## src/rtl/reg_access_unit_if.sv

```systemverilog
// Bus between the datapath/control side, the register file and the
// register access unit. The unit itself connects through the slave
// modport. The master modport is the datapath/control view.
interface reg_access_unit_if #(
   parameter int DATA_W = 32,
   parameter int ADDR_W = 5
);
   // Handshakes: start is a one-cycle request that is accepted only while
   // the unit is idle; busy=0 acts as its ready. wb_valid is accepted only
   // while operands_valid=1 (the HOLD phase), which acts as its ready.
   // Requests made while the matching ready is low are dropped, not queued.
   logic              start;
   logic [31:0]       instr;
   logic              wb_sel_rd;
   logic              wb_valid;
   logic              wb_en;
   logic [DATA_W-1:0] wb_data;
   logic [DATA_W-1:0] rf_rd1;
   logic [DATA_W-1:0] rf_rd2;
   logic [ADDR_W-1:0] rf_a1;
   logic [ADDR_W-1:0] rf_a2;
   logic [ADDR_W-1:0] rf_wa3;
   logic [DATA_W-1:0] rf_wd3;
   logic              rf_we3;
   logic [DATA_W-1:0] a_reg;
   logic [DATA_W-1:0] b_reg;
   logic              operands_valid;
   logic              busy;
   logic              wb_done;

   modport master (
      output start, instr, wb_sel_rd, wb_valid, wb_en, wb_data, rf_rd1, rf_rd2,
      input  rf_a1, rf_a2, rf_wa3, rf_wd3, rf_we3, a_reg, b_reg,
             operands_valid, busy, wb_done
   );

   modport slave (
      input  start, instr, wb_sel_rd, wb_valid, wb_en, wb_data, rf_rd1, rf_rd2,
      output rf_a1, rf_a2, rf_wa3, rf_wd3, rf_we3, a_reg, b_reg,
             operands_valid, busy, wb_done
   );
endinterface

```

## src/rtl/reg_access_unit.sv

```systemverilog
// Register access unit: captures an instruction's register fields, fetches
// both operands from the register file into A/B holding registers, and
// later performs the single write-back. Only this block drives rf_we3.
module reg_access_unit #(
   parameter int DATA_W        = 32,
   parameter int ADDR_W        = 5,
   parameter bit ZERO_WRITABLE = 1'b0
) (
   input  logic             clk,
   input  logic             reset,
   reg_access_unit_if.slave bus,
   output logic [2:0]       dbg_state
);

   typedef enum logic [2:0] {
      S_IDLE  = 3'd0,
      S_READ  = 3'd1,
      S_HOLD  = 3'd2,
      S_WRITE = 3'd3,
      S_DONE  = 3'd4
   } state_t;

   state_t            state;
   logic [ADDR_W-1:0] rs_q;
   logic [ADDR_W-1:0] rt_q;
   logic [ADDR_W-1:0] dest_q;
   logic [DATA_W-1:0] wd_q;
   logic [DATA_W-1:0] a_q;
   logic [DATA_W-1:0] b_q;
   logic              we_q;
   logic              ov_q;
   logic              busy_q;
   logic              done_q;

   // Opcode, shamt and funct bits are not used by this unit.
   logic unused_instr_bits;
   assign unused_instr_bits = ^{bus.instr[31:26], bus.instr[10:0]};

   // A write to register 0 is dropped unless the parameter allows it.
   logic dest_writable;
   assign dest_writable = (dest_q != '0) || ZERO_WRITABLE;

   // Control FSM; every output is registered and set for the state being entered.
   always_ff @(posedge clk) begin
      if (reset) begin
         state  <= S_IDLE;
         rs_q   <= '0;
         rt_q   <= '0;
         dest_q <= '0;
         wd_q   <= '0;
         a_q    <= '0;
         b_q    <= '0;
         we_q   <= 1'b0;
         ov_q   <= 1'b0;
         busy_q <= 1'b0;
         done_q <= 1'b0;
      end else begin
         case (state)
            S_IDLE: begin
               if (bus.start) begin
                  rs_q   <= bus.instr[25:21];
                  rt_q   <= bus.instr[20:16];
                  dest_q <= bus.wb_sel_rd ? bus.instr[15:11] : bus.instr[20:16];
                  busy_q <= 1'b1;
                  state  <= S_READ;
               end
            end
            S_READ: begin
               // Read addresses have been stable for the whole cycle here.
               a_q   <= bus.rf_rd1;
               b_q   <= bus.rf_rd2;
               ov_q  <= 1'b1;
               state <= S_HOLD;
            end
            S_HOLD: begin
               if (bus.wb_valid) begin
                  ov_q <= 1'b0;
                  if (bus.wb_en && dest_writable) begin
                     wd_q  <= bus.wb_data;
                     we_q  <= 1'b1;
                     state <= S_WRITE;
                  end else begin
                     done_q <= 1'b1;
                     state  <= S_DONE;
                  end
               end
            end
            S_WRITE: begin
               we_q   <= 1'b0;
               done_q <= 1'b1;
               state  <= S_DONE;
            end
            S_DONE: begin
               done_q <= 1'b0;
               busy_q <= 1'b0;
               state  <= S_IDLE;
            end
            default: begin
               we_q   <= 1'b0;
               ov_q   <= 1'b0;
               done_q <= 1'b0;
               busy_q <= 1'b0;
               state  <= S_IDLE;
            end
         endcase
      end
   end

   assign bus.rf_a1          = rs_q;
   assign bus.rf_a2          = rt_q;
   assign bus.rf_wa3         = dest_q;
   assign bus.rf_wd3         = wd_q;
   assign bus.rf_we3         = we_q;
   assign bus.a_reg          = a_q;
   assign bus.b_reg          = b_q;
   assign bus.operands_valid = ov_q;
   assign bus.busy           = busy_q;
   assign bus.wb_done        = done_q;
   assign dbg_state          = state;

endmodule
```

## src/flat_wrapper.sv

```systemverilog
// flat-port wrapper written by rule: the top's interface ports become plain ports
module reg_access_unit_flat 
#(
   parameter int DATA_W        = 32,
   parameter int ADDR_W        = 5,
   parameter bit ZERO_WRITABLE = 1'b0
)
  (clk, reset, dbg_state, bus_start, bus_instr, bus_wb_sel_rd, bus_wb_valid, bus_wb_en, bus_wb_data, bus_rf_rd1, bus_rf_rd2, bus_rf_a1, bus_rf_a2, bus_rf_wa3, bus_rf_wd3, bus_rf_we3, bus_a_reg, bus_b_reg, bus_operands_valid, bus_busy, bus_wb_done);
  reg_access_unit_if #(.DATA_W(DATA_W), .ADDR_W(ADDR_W)) bus_i ();
  input  logic clk;
  input  logic reset;
  output logic [2:0] dbg_state;
  input wire logic [$bits(bus_i.start)-1:0] bus_start;
  input wire logic [$bits(bus_i.instr)-1:0] bus_instr;
  input wire logic [$bits(bus_i.wb_sel_rd)-1:0] bus_wb_sel_rd;
  input wire logic [$bits(bus_i.wb_valid)-1:0] bus_wb_valid;
  input wire logic [$bits(bus_i.wb_en)-1:0] bus_wb_en;
  input wire logic [$bits(bus_i.wb_data)-1:0] bus_wb_data;
  input wire logic [$bits(bus_i.rf_rd1)-1:0] bus_rf_rd1;
  input wire logic [$bits(bus_i.rf_rd2)-1:0] bus_rf_rd2;
  output wire logic [$bits(bus_i.rf_a1)-1:0] bus_rf_a1;
  output wire logic [$bits(bus_i.rf_a2)-1:0] bus_rf_a2;
  output wire logic [$bits(bus_i.rf_wa3)-1:0] bus_rf_wa3;
  output wire logic [$bits(bus_i.rf_wd3)-1:0] bus_rf_wd3;
  output wire logic [$bits(bus_i.rf_we3)-1:0] bus_rf_we3;
  output wire logic [$bits(bus_i.a_reg)-1:0] bus_a_reg;
  output wire logic [$bits(bus_i.b_reg)-1:0] bus_b_reg;
  output wire logic [$bits(bus_i.operands_valid)-1:0] bus_operands_valid;
  output wire logic [$bits(bus_i.busy)-1:0] bus_busy;
  output wire logic [$bits(bus_i.wb_done)-1:0] bus_wb_done;
  assign bus_i.start = bus_start;
  assign bus_i.instr = bus_instr;
  assign bus_i.wb_sel_rd = bus_wb_sel_rd;
  assign bus_i.wb_valid = bus_wb_valid;
  assign bus_i.wb_en = bus_wb_en;
  assign bus_i.wb_data = bus_wb_data;
  assign bus_i.rf_rd1 = bus_rf_rd1;
  assign bus_i.rf_rd2 = bus_rf_rd2;
  assign bus_rf_a1 = bus_i.rf_a1;
  assign bus_rf_a2 = bus_i.rf_a2;
  assign bus_rf_wa3 = bus_i.rf_wa3;
  assign bus_rf_wd3 = bus_i.rf_wd3;
  assign bus_rf_we3 = bus_i.rf_we3;
  assign bus_a_reg = bus_i.a_reg;
  assign bus_b_reg = bus_i.b_reg;
  assign bus_operands_valid = bus_i.operands_valid;
  assign bus_busy = bus_i.busy;
  assign bus_wb_done = bus_i.wb_done;
  reg_access_unit #(.DATA_W(DATA_W), .ADDR_W(ADDR_W), .ZERO_WRITABLE(ZERO_WRITABLE)) u_core (.clk(clk), .reset(reset), .bus(bus_i), .dbg_state(dbg_state));
endmodule
```

## config.mk

```make
export PLATFORM = asap7
export DESIGN_NAME = reg_access_unit_flat
export DESIGN_NICKNAME = d
export VERILOG_FILES = /design/src/rtl/reg_access_unit_if.sv /design/src/rtl/reg_access_unit.sv /design/src/flat_wrapper.sv
export SDC_FILE = /design/constraint.sdc
export NUM_CORES = 1
export LEC_CHECK = 0
export BUFFER_PORTS_ARGS = -buffer_cell BUFx2_ASAP7_75t_R
export CORE_ASPECT_RATIO = 0.7
export CORE_MARGIN = 1
export CORE_UTILIZATION = 49
export CORNER = BC
export DETAILED_ROUTE_END_ITERATION = 10
export HOLD_SLACK_MARGIN = 10.0
export PLACE_DENSITY = 0.85
export SETUP_SLACK_MARGIN = 20.0
export SLEW_MARGIN = 20
export SYNTH_ARGS = -nofsm -noshare
export SYNTH_HDL_FRONTEND = slang
export SYNTH_SLANG_ARGS = --single-unit
```

## constraint.sdc

```tcl
# times in ps, capacitances in fF
create_clock -name clk -period 220 [get_ports clk]
set_input_delay 66 -clock clk [delete_from_list [all_inputs] [get_ports clk]]
set_output_delay 66 -clock clk [all_outputs]
set_load 5 [all_outputs]
```

## Word level (Yosys, flattened, before mapping)

Cells that the tools add are included.

- Flip-flop bits (word level): 118
- Bits in latches: 0
- RAM bits: 0
- Bits in read-only memories: 0
- Bits of input ports: 134
- Output and inout bits: 118
- Logic and storage cells: 52
- Memories kept: 0

- Add/sub/neg operators: 0
- $mul: 0
- Div/mod/pow operators: 0
- Order comparisons: 0
- Equality and inequality tests: 8
- Shifts and indexed selects: 0
- Multiplexer cells: 15
- Bitwise logic cells: 4
- Reduce and logical (&&, ||, !) cells: 14

Operators with widths:

| cell | number |
|---|---|
| case mux 3 bit (4 select lines) | 1 |
| 2-to-1 mux 3 bit | 3 |
| AND reduction 3 bit | 3 |
| OR reduction 3 bit | 3 |
| AND reduction 2 bit | 4 |
| == test 3 x 2 -> 1 bit (second input constant) | 2 |
| 2-to-1 mux 1 bit | 6 |
| inequality test 2 bit (second input constant) | 3 |
| case mux 1 bit (3 select lines) | 2 |
| 2-to-1 mux 5 bit | 1 |
| nonzero test 5 bit | 1 |
| NOT 1 bit | 4 |
| case mux 1 bit (2 select lines) | 2 |
| == test 3 x 1 -> 1 bit (second input constant) | 1 |
| == test 3 bit (second input constant) | 1 |
| zero test 3 bit | 1 |
| inequality test 2 x 1 -> 1 bit (second input constant) | 1 |
| OR reduction 2 bit | 1 |
| logical AND 1 bit | 1 |

## Depth between registers and ports, before layout

- Word-level depth: 5
- Gate-level depth with buffers: 7
- Gate-level depth less buffers: 4

## Least setup slack after synthesis

OpenSTA, ideal clock, no wires.

- Path type: input port to flip-flop
- Start: input reset
- End: register u_core.a_q[0] (netlist: u_core.bus.a_reg[0])
- Setup time: 10.1 ps
- Arrival time: 175.2 ps
- Required time: 209.9 ps
- Setup slack: 34.7 ps
- Cell stages on the path: 5
- Path buffers: 3
- Cells stage by stage: BUFx2 > INVx1 > BUFx2 > BUFx2 > OA211x2

RTL lines:

| what | RTL line | text |
|---|---|---|
| from (decl) | flat_wrapper.sv:11 | `input logic reset;` |
| to (signal assigned) | reg_access_unit.sv:70 | `a_q <= bus.rf_rd1;` |
| to (decl) | reg_access_unit.sv:28 | `logic [DATA_W-1:0] a_q;` |

No word-level cell between the ends.

## Worst setup path in the final report

- Start: register u_core.state[0] (netlist: u_core.dbg_state[0])
- End: output dbg_state[0]

RTL lines:

| what | RTL line | text |
|---|---|---|
| from (decl) | reg_access_unit.sv:23 | `state_t state;` |
| from (signal assigned) | reg_access_unit.sv:46 | `state <= S_IDLE;` |
| from (signal assigned) | reg_access_unit.sv:65 | `state <= S_READ;` |
| from (signal assigned) | reg_access_unit.sv:73 | `state <= S_HOLD;` |
| to (decl) | flat_wrapper.sv:12 | `output logic [2:0] dbg_state;` |

No word-level cell between the ends.

==> reports/metrics.yaml <==
timing:
  rsz0062_at_grt: "true"
  final-hold-violation-count: 0
  min_period_ps: 210.2
  max_freq_mhz: 4758
  finClkSkew_ps: 3.784
  drv_slew: 0
  hold_ws_ps: 24.56
  slew-limit-headroom_pct: 78.22
  final.setup.tns_ps: 0
  setup_viol: 0
  fin_crit_sh_pct: 95.53
  worst_slew_pin_slew_ps: 69.68
floorplanning:
  ioPinCount: 252
  fp.dieW_um: 16.32
  die_h_um: 12.02
  rows: 36
  start_util_pct: 50.74
  coreArea_um2: 138.6
  dieArea_um2: 196.1
setup_path:
  rrSetupSlack_ps: 25
  worstPathArrival_ps: 144
  crit_type: "flip-flop to primary output"
  regToRegStartpoint: "u_core.bus.rf_wa3[2]"
  r2r-end: "u_core.bus.rf_wd3[16]"
  startpoint_type: "flip-flop"
  worstPathRequired_ps: 154
  ff2ff_path_depth: 6
  critPathCaptureType: "primary output"
  critPathMaxFanout: 4
synth:
  synth_top_area_cell: "DFFHQNx1"
  synth_top_area_share_pct: 48.94
  synth-seq-cells: 118
  synth-async-reset-ratio_pct: 0
  syn_avg_cell_area_um2: 0.1295
  yosysMostFrequentCell: "INVx1"
  yosysWarningCount: 1
  syn_area_um2: 70.31
  yosys-top-cells-area: "DFFHQNx1 (49%), OA211x2 (19%), NAND2x1 (13%), INVx1 (7.8%), BUFx2 (2.2%)"
  synth_cell_types: 22
  synth_ff_type: "DFFHQNx1"
  yosysSeqAreaShare_pct: 48.94
  syn_nets: 677
  postSynthCellCount: 543
  post_synth_most_frequent_cells: "INVx1 (126), DFFHQNx1 (118), OA211x2 (112), NAND2x1 (108), BUFx2 (21)"
placed_design:
  place.detailed.hpwl_mm: 1.262
  io_buffers: 234
  gp_congestion: 0.5797
  post_dp_cell_area_um2: 88.18
route:
  post_drt_wl_per_cell_um: 1.911
  vias: 5797
  drtAntennaViolNets: 0
  wl_mm: 1.766
  viasPerCell: 6.274
  wl_m2_um: 600
  route.m4.wl_um: 233
  drc: 0
  drtIter0Drc: 102
  firstDrtPassIters: 3
  wl_m3_um: 810
worst_hold_path:
  hold_end: "u_core.bus.rf_wd3[13]"
  min_path_cells: 2
  hp-start: "bus_wb_data[13]"
  hold_path_class: "input port to flip-flop"
run:
  cap_violations: 0
finish:
  final_nets: 973
  syn_to_final_growth_pct: 43.22
  diodes: 0
  drive_gt1_share_pct: 56.22
  fin_area_um2: 100.7
power_and_ir_drop:
  finalPower_mw: 2.674
  pwr_density_cell_nw_per_um2: 26560
  p_leak_nw: 70.02
  ir_drop_mv: 7.660
clock_tree:
  clk_pin_slew_worst_paths_ps: 12
  h-tree-depth: 4
  cts_tree: "built"
  clockRootBuffer: "BUFx4"
  clock_latency_ps: 61
  clk_path_buf_depth: 2
  cts_buffers: 17
  clkSinkCount: 118
grt:
  overflow: 0
  grt_max_degree: 28
  grt_first_pass_wirelength_mm: 2.592
  grt_pass1_vias: 5441
  track_usage_pct: 10.16
run_status:
  outcome: "complete, no violations"
-- what timing repair did --
item                       4_1_cts  5_1_grt
pin swaps                        0        0
setup endpoints to repair        7       78
gates resized for setup          7       23
setup buffers                    6       56
hold endpoints to repair         0        0
hold buffers                     0        0
-- placed cells by master (no fill, tap or decap), types with 2 or more instances in the layout --
master and count:
INVx3 4, OA211x2 112, BUFx10 16, AND2x2 2, DFFHQNx1 118, INVx2 2, OA21x2 4, AND4x1 3
BUFx3 94, OR2x2 6, AND3x1 4, AOI21x1 2, AOI211x1 5, BUFx6f 12, AO21x1 5, INVx5 2
BUFx2 212, NAND2x1 108, BUFx4f 2, INVx1 124, BUFx12 3, BUFx24 4
-- stage by stage --
step	instances	setup WS (ps)	utilization, %
after detailed placement	830	13.41	63.64
after floorplan	543	34.67	-
final	924	9.836	72.66
after global placement	830	16.44	63.64
after CTS	868	7.384	68.83
after global routing	924	4.264	72.66
-- worst max-delay path, stage by stage (launching register included) --
cell and delay (ps):
DFFHQNx1 41, BUFx3 19, INVx3 8, BUFx6f 14
-- worst max-delay path by stage --
stage                              startpoint  slack [ps]                    end  cells past startpoint
final                     u_core.dbg_state[0]          10           dbg_state[0]                      3
after floorplan                         reset          35    u_core.bus.a_reg[0]                      5
after global routing      u_core.dbg_state[0]           4           dbg_state[0]                      3
after CTS                 u_core.dbg_state[0]           7           dbg_state[0]                      3
after global placement           bus_wb_valid          16  u_core.bus.rf_wd3[17]                      6
after detailed placement            bus_wb_en          13  u_core.bus.rf_wd3[20]                      6
-- kinds of logic after synthesis --
kind of cell	synth area share, %
flip-flops	48.94
buffers and inverters	13.29
AO/OA/AOI/OAI	21.69
AND/OR/NAND/NOR	16.07
-- where the power goes --
group	internal, mW	switching, mW	total (mW)
registers	0.914	0.0396	0.954
logic	0.266	0.288	0.555
clock network	0.802	0.364	1.17
total	1.98	0.692	2.67
-- layer usage --
metal | track usage, % | up-vias | share of wire (%)
M7 | 0 | - | 0
M6 | 0 | 0 | 0
M5 | 5.213 | 0 | 6.9
M1 | - | 2332 | -
M2 | 19.98 | 2906 | 34
M3 | 18.69 | 417 | 46
M4 | 6.539 | 142 | 13
-- final cells by class --
| class | instances | area [um2] |
|---|---|---|
| Fill cell | 638 | 37.88 |
| Sequential cell | 118 | 34.41 |
| Multi-Input combinational cell | 258 | 26.67 |
| Timing Repair Buffer | 317 | 25.35 |
| Clock buffer | 27 | 6.124 |
| Inverter | 127 | 5.613 |
| Tap cell | 72 | 2.100 |
| Clock inverter | 5 | 0.4228 |
No activity file was read; power rests on OpenSTA's default activity.
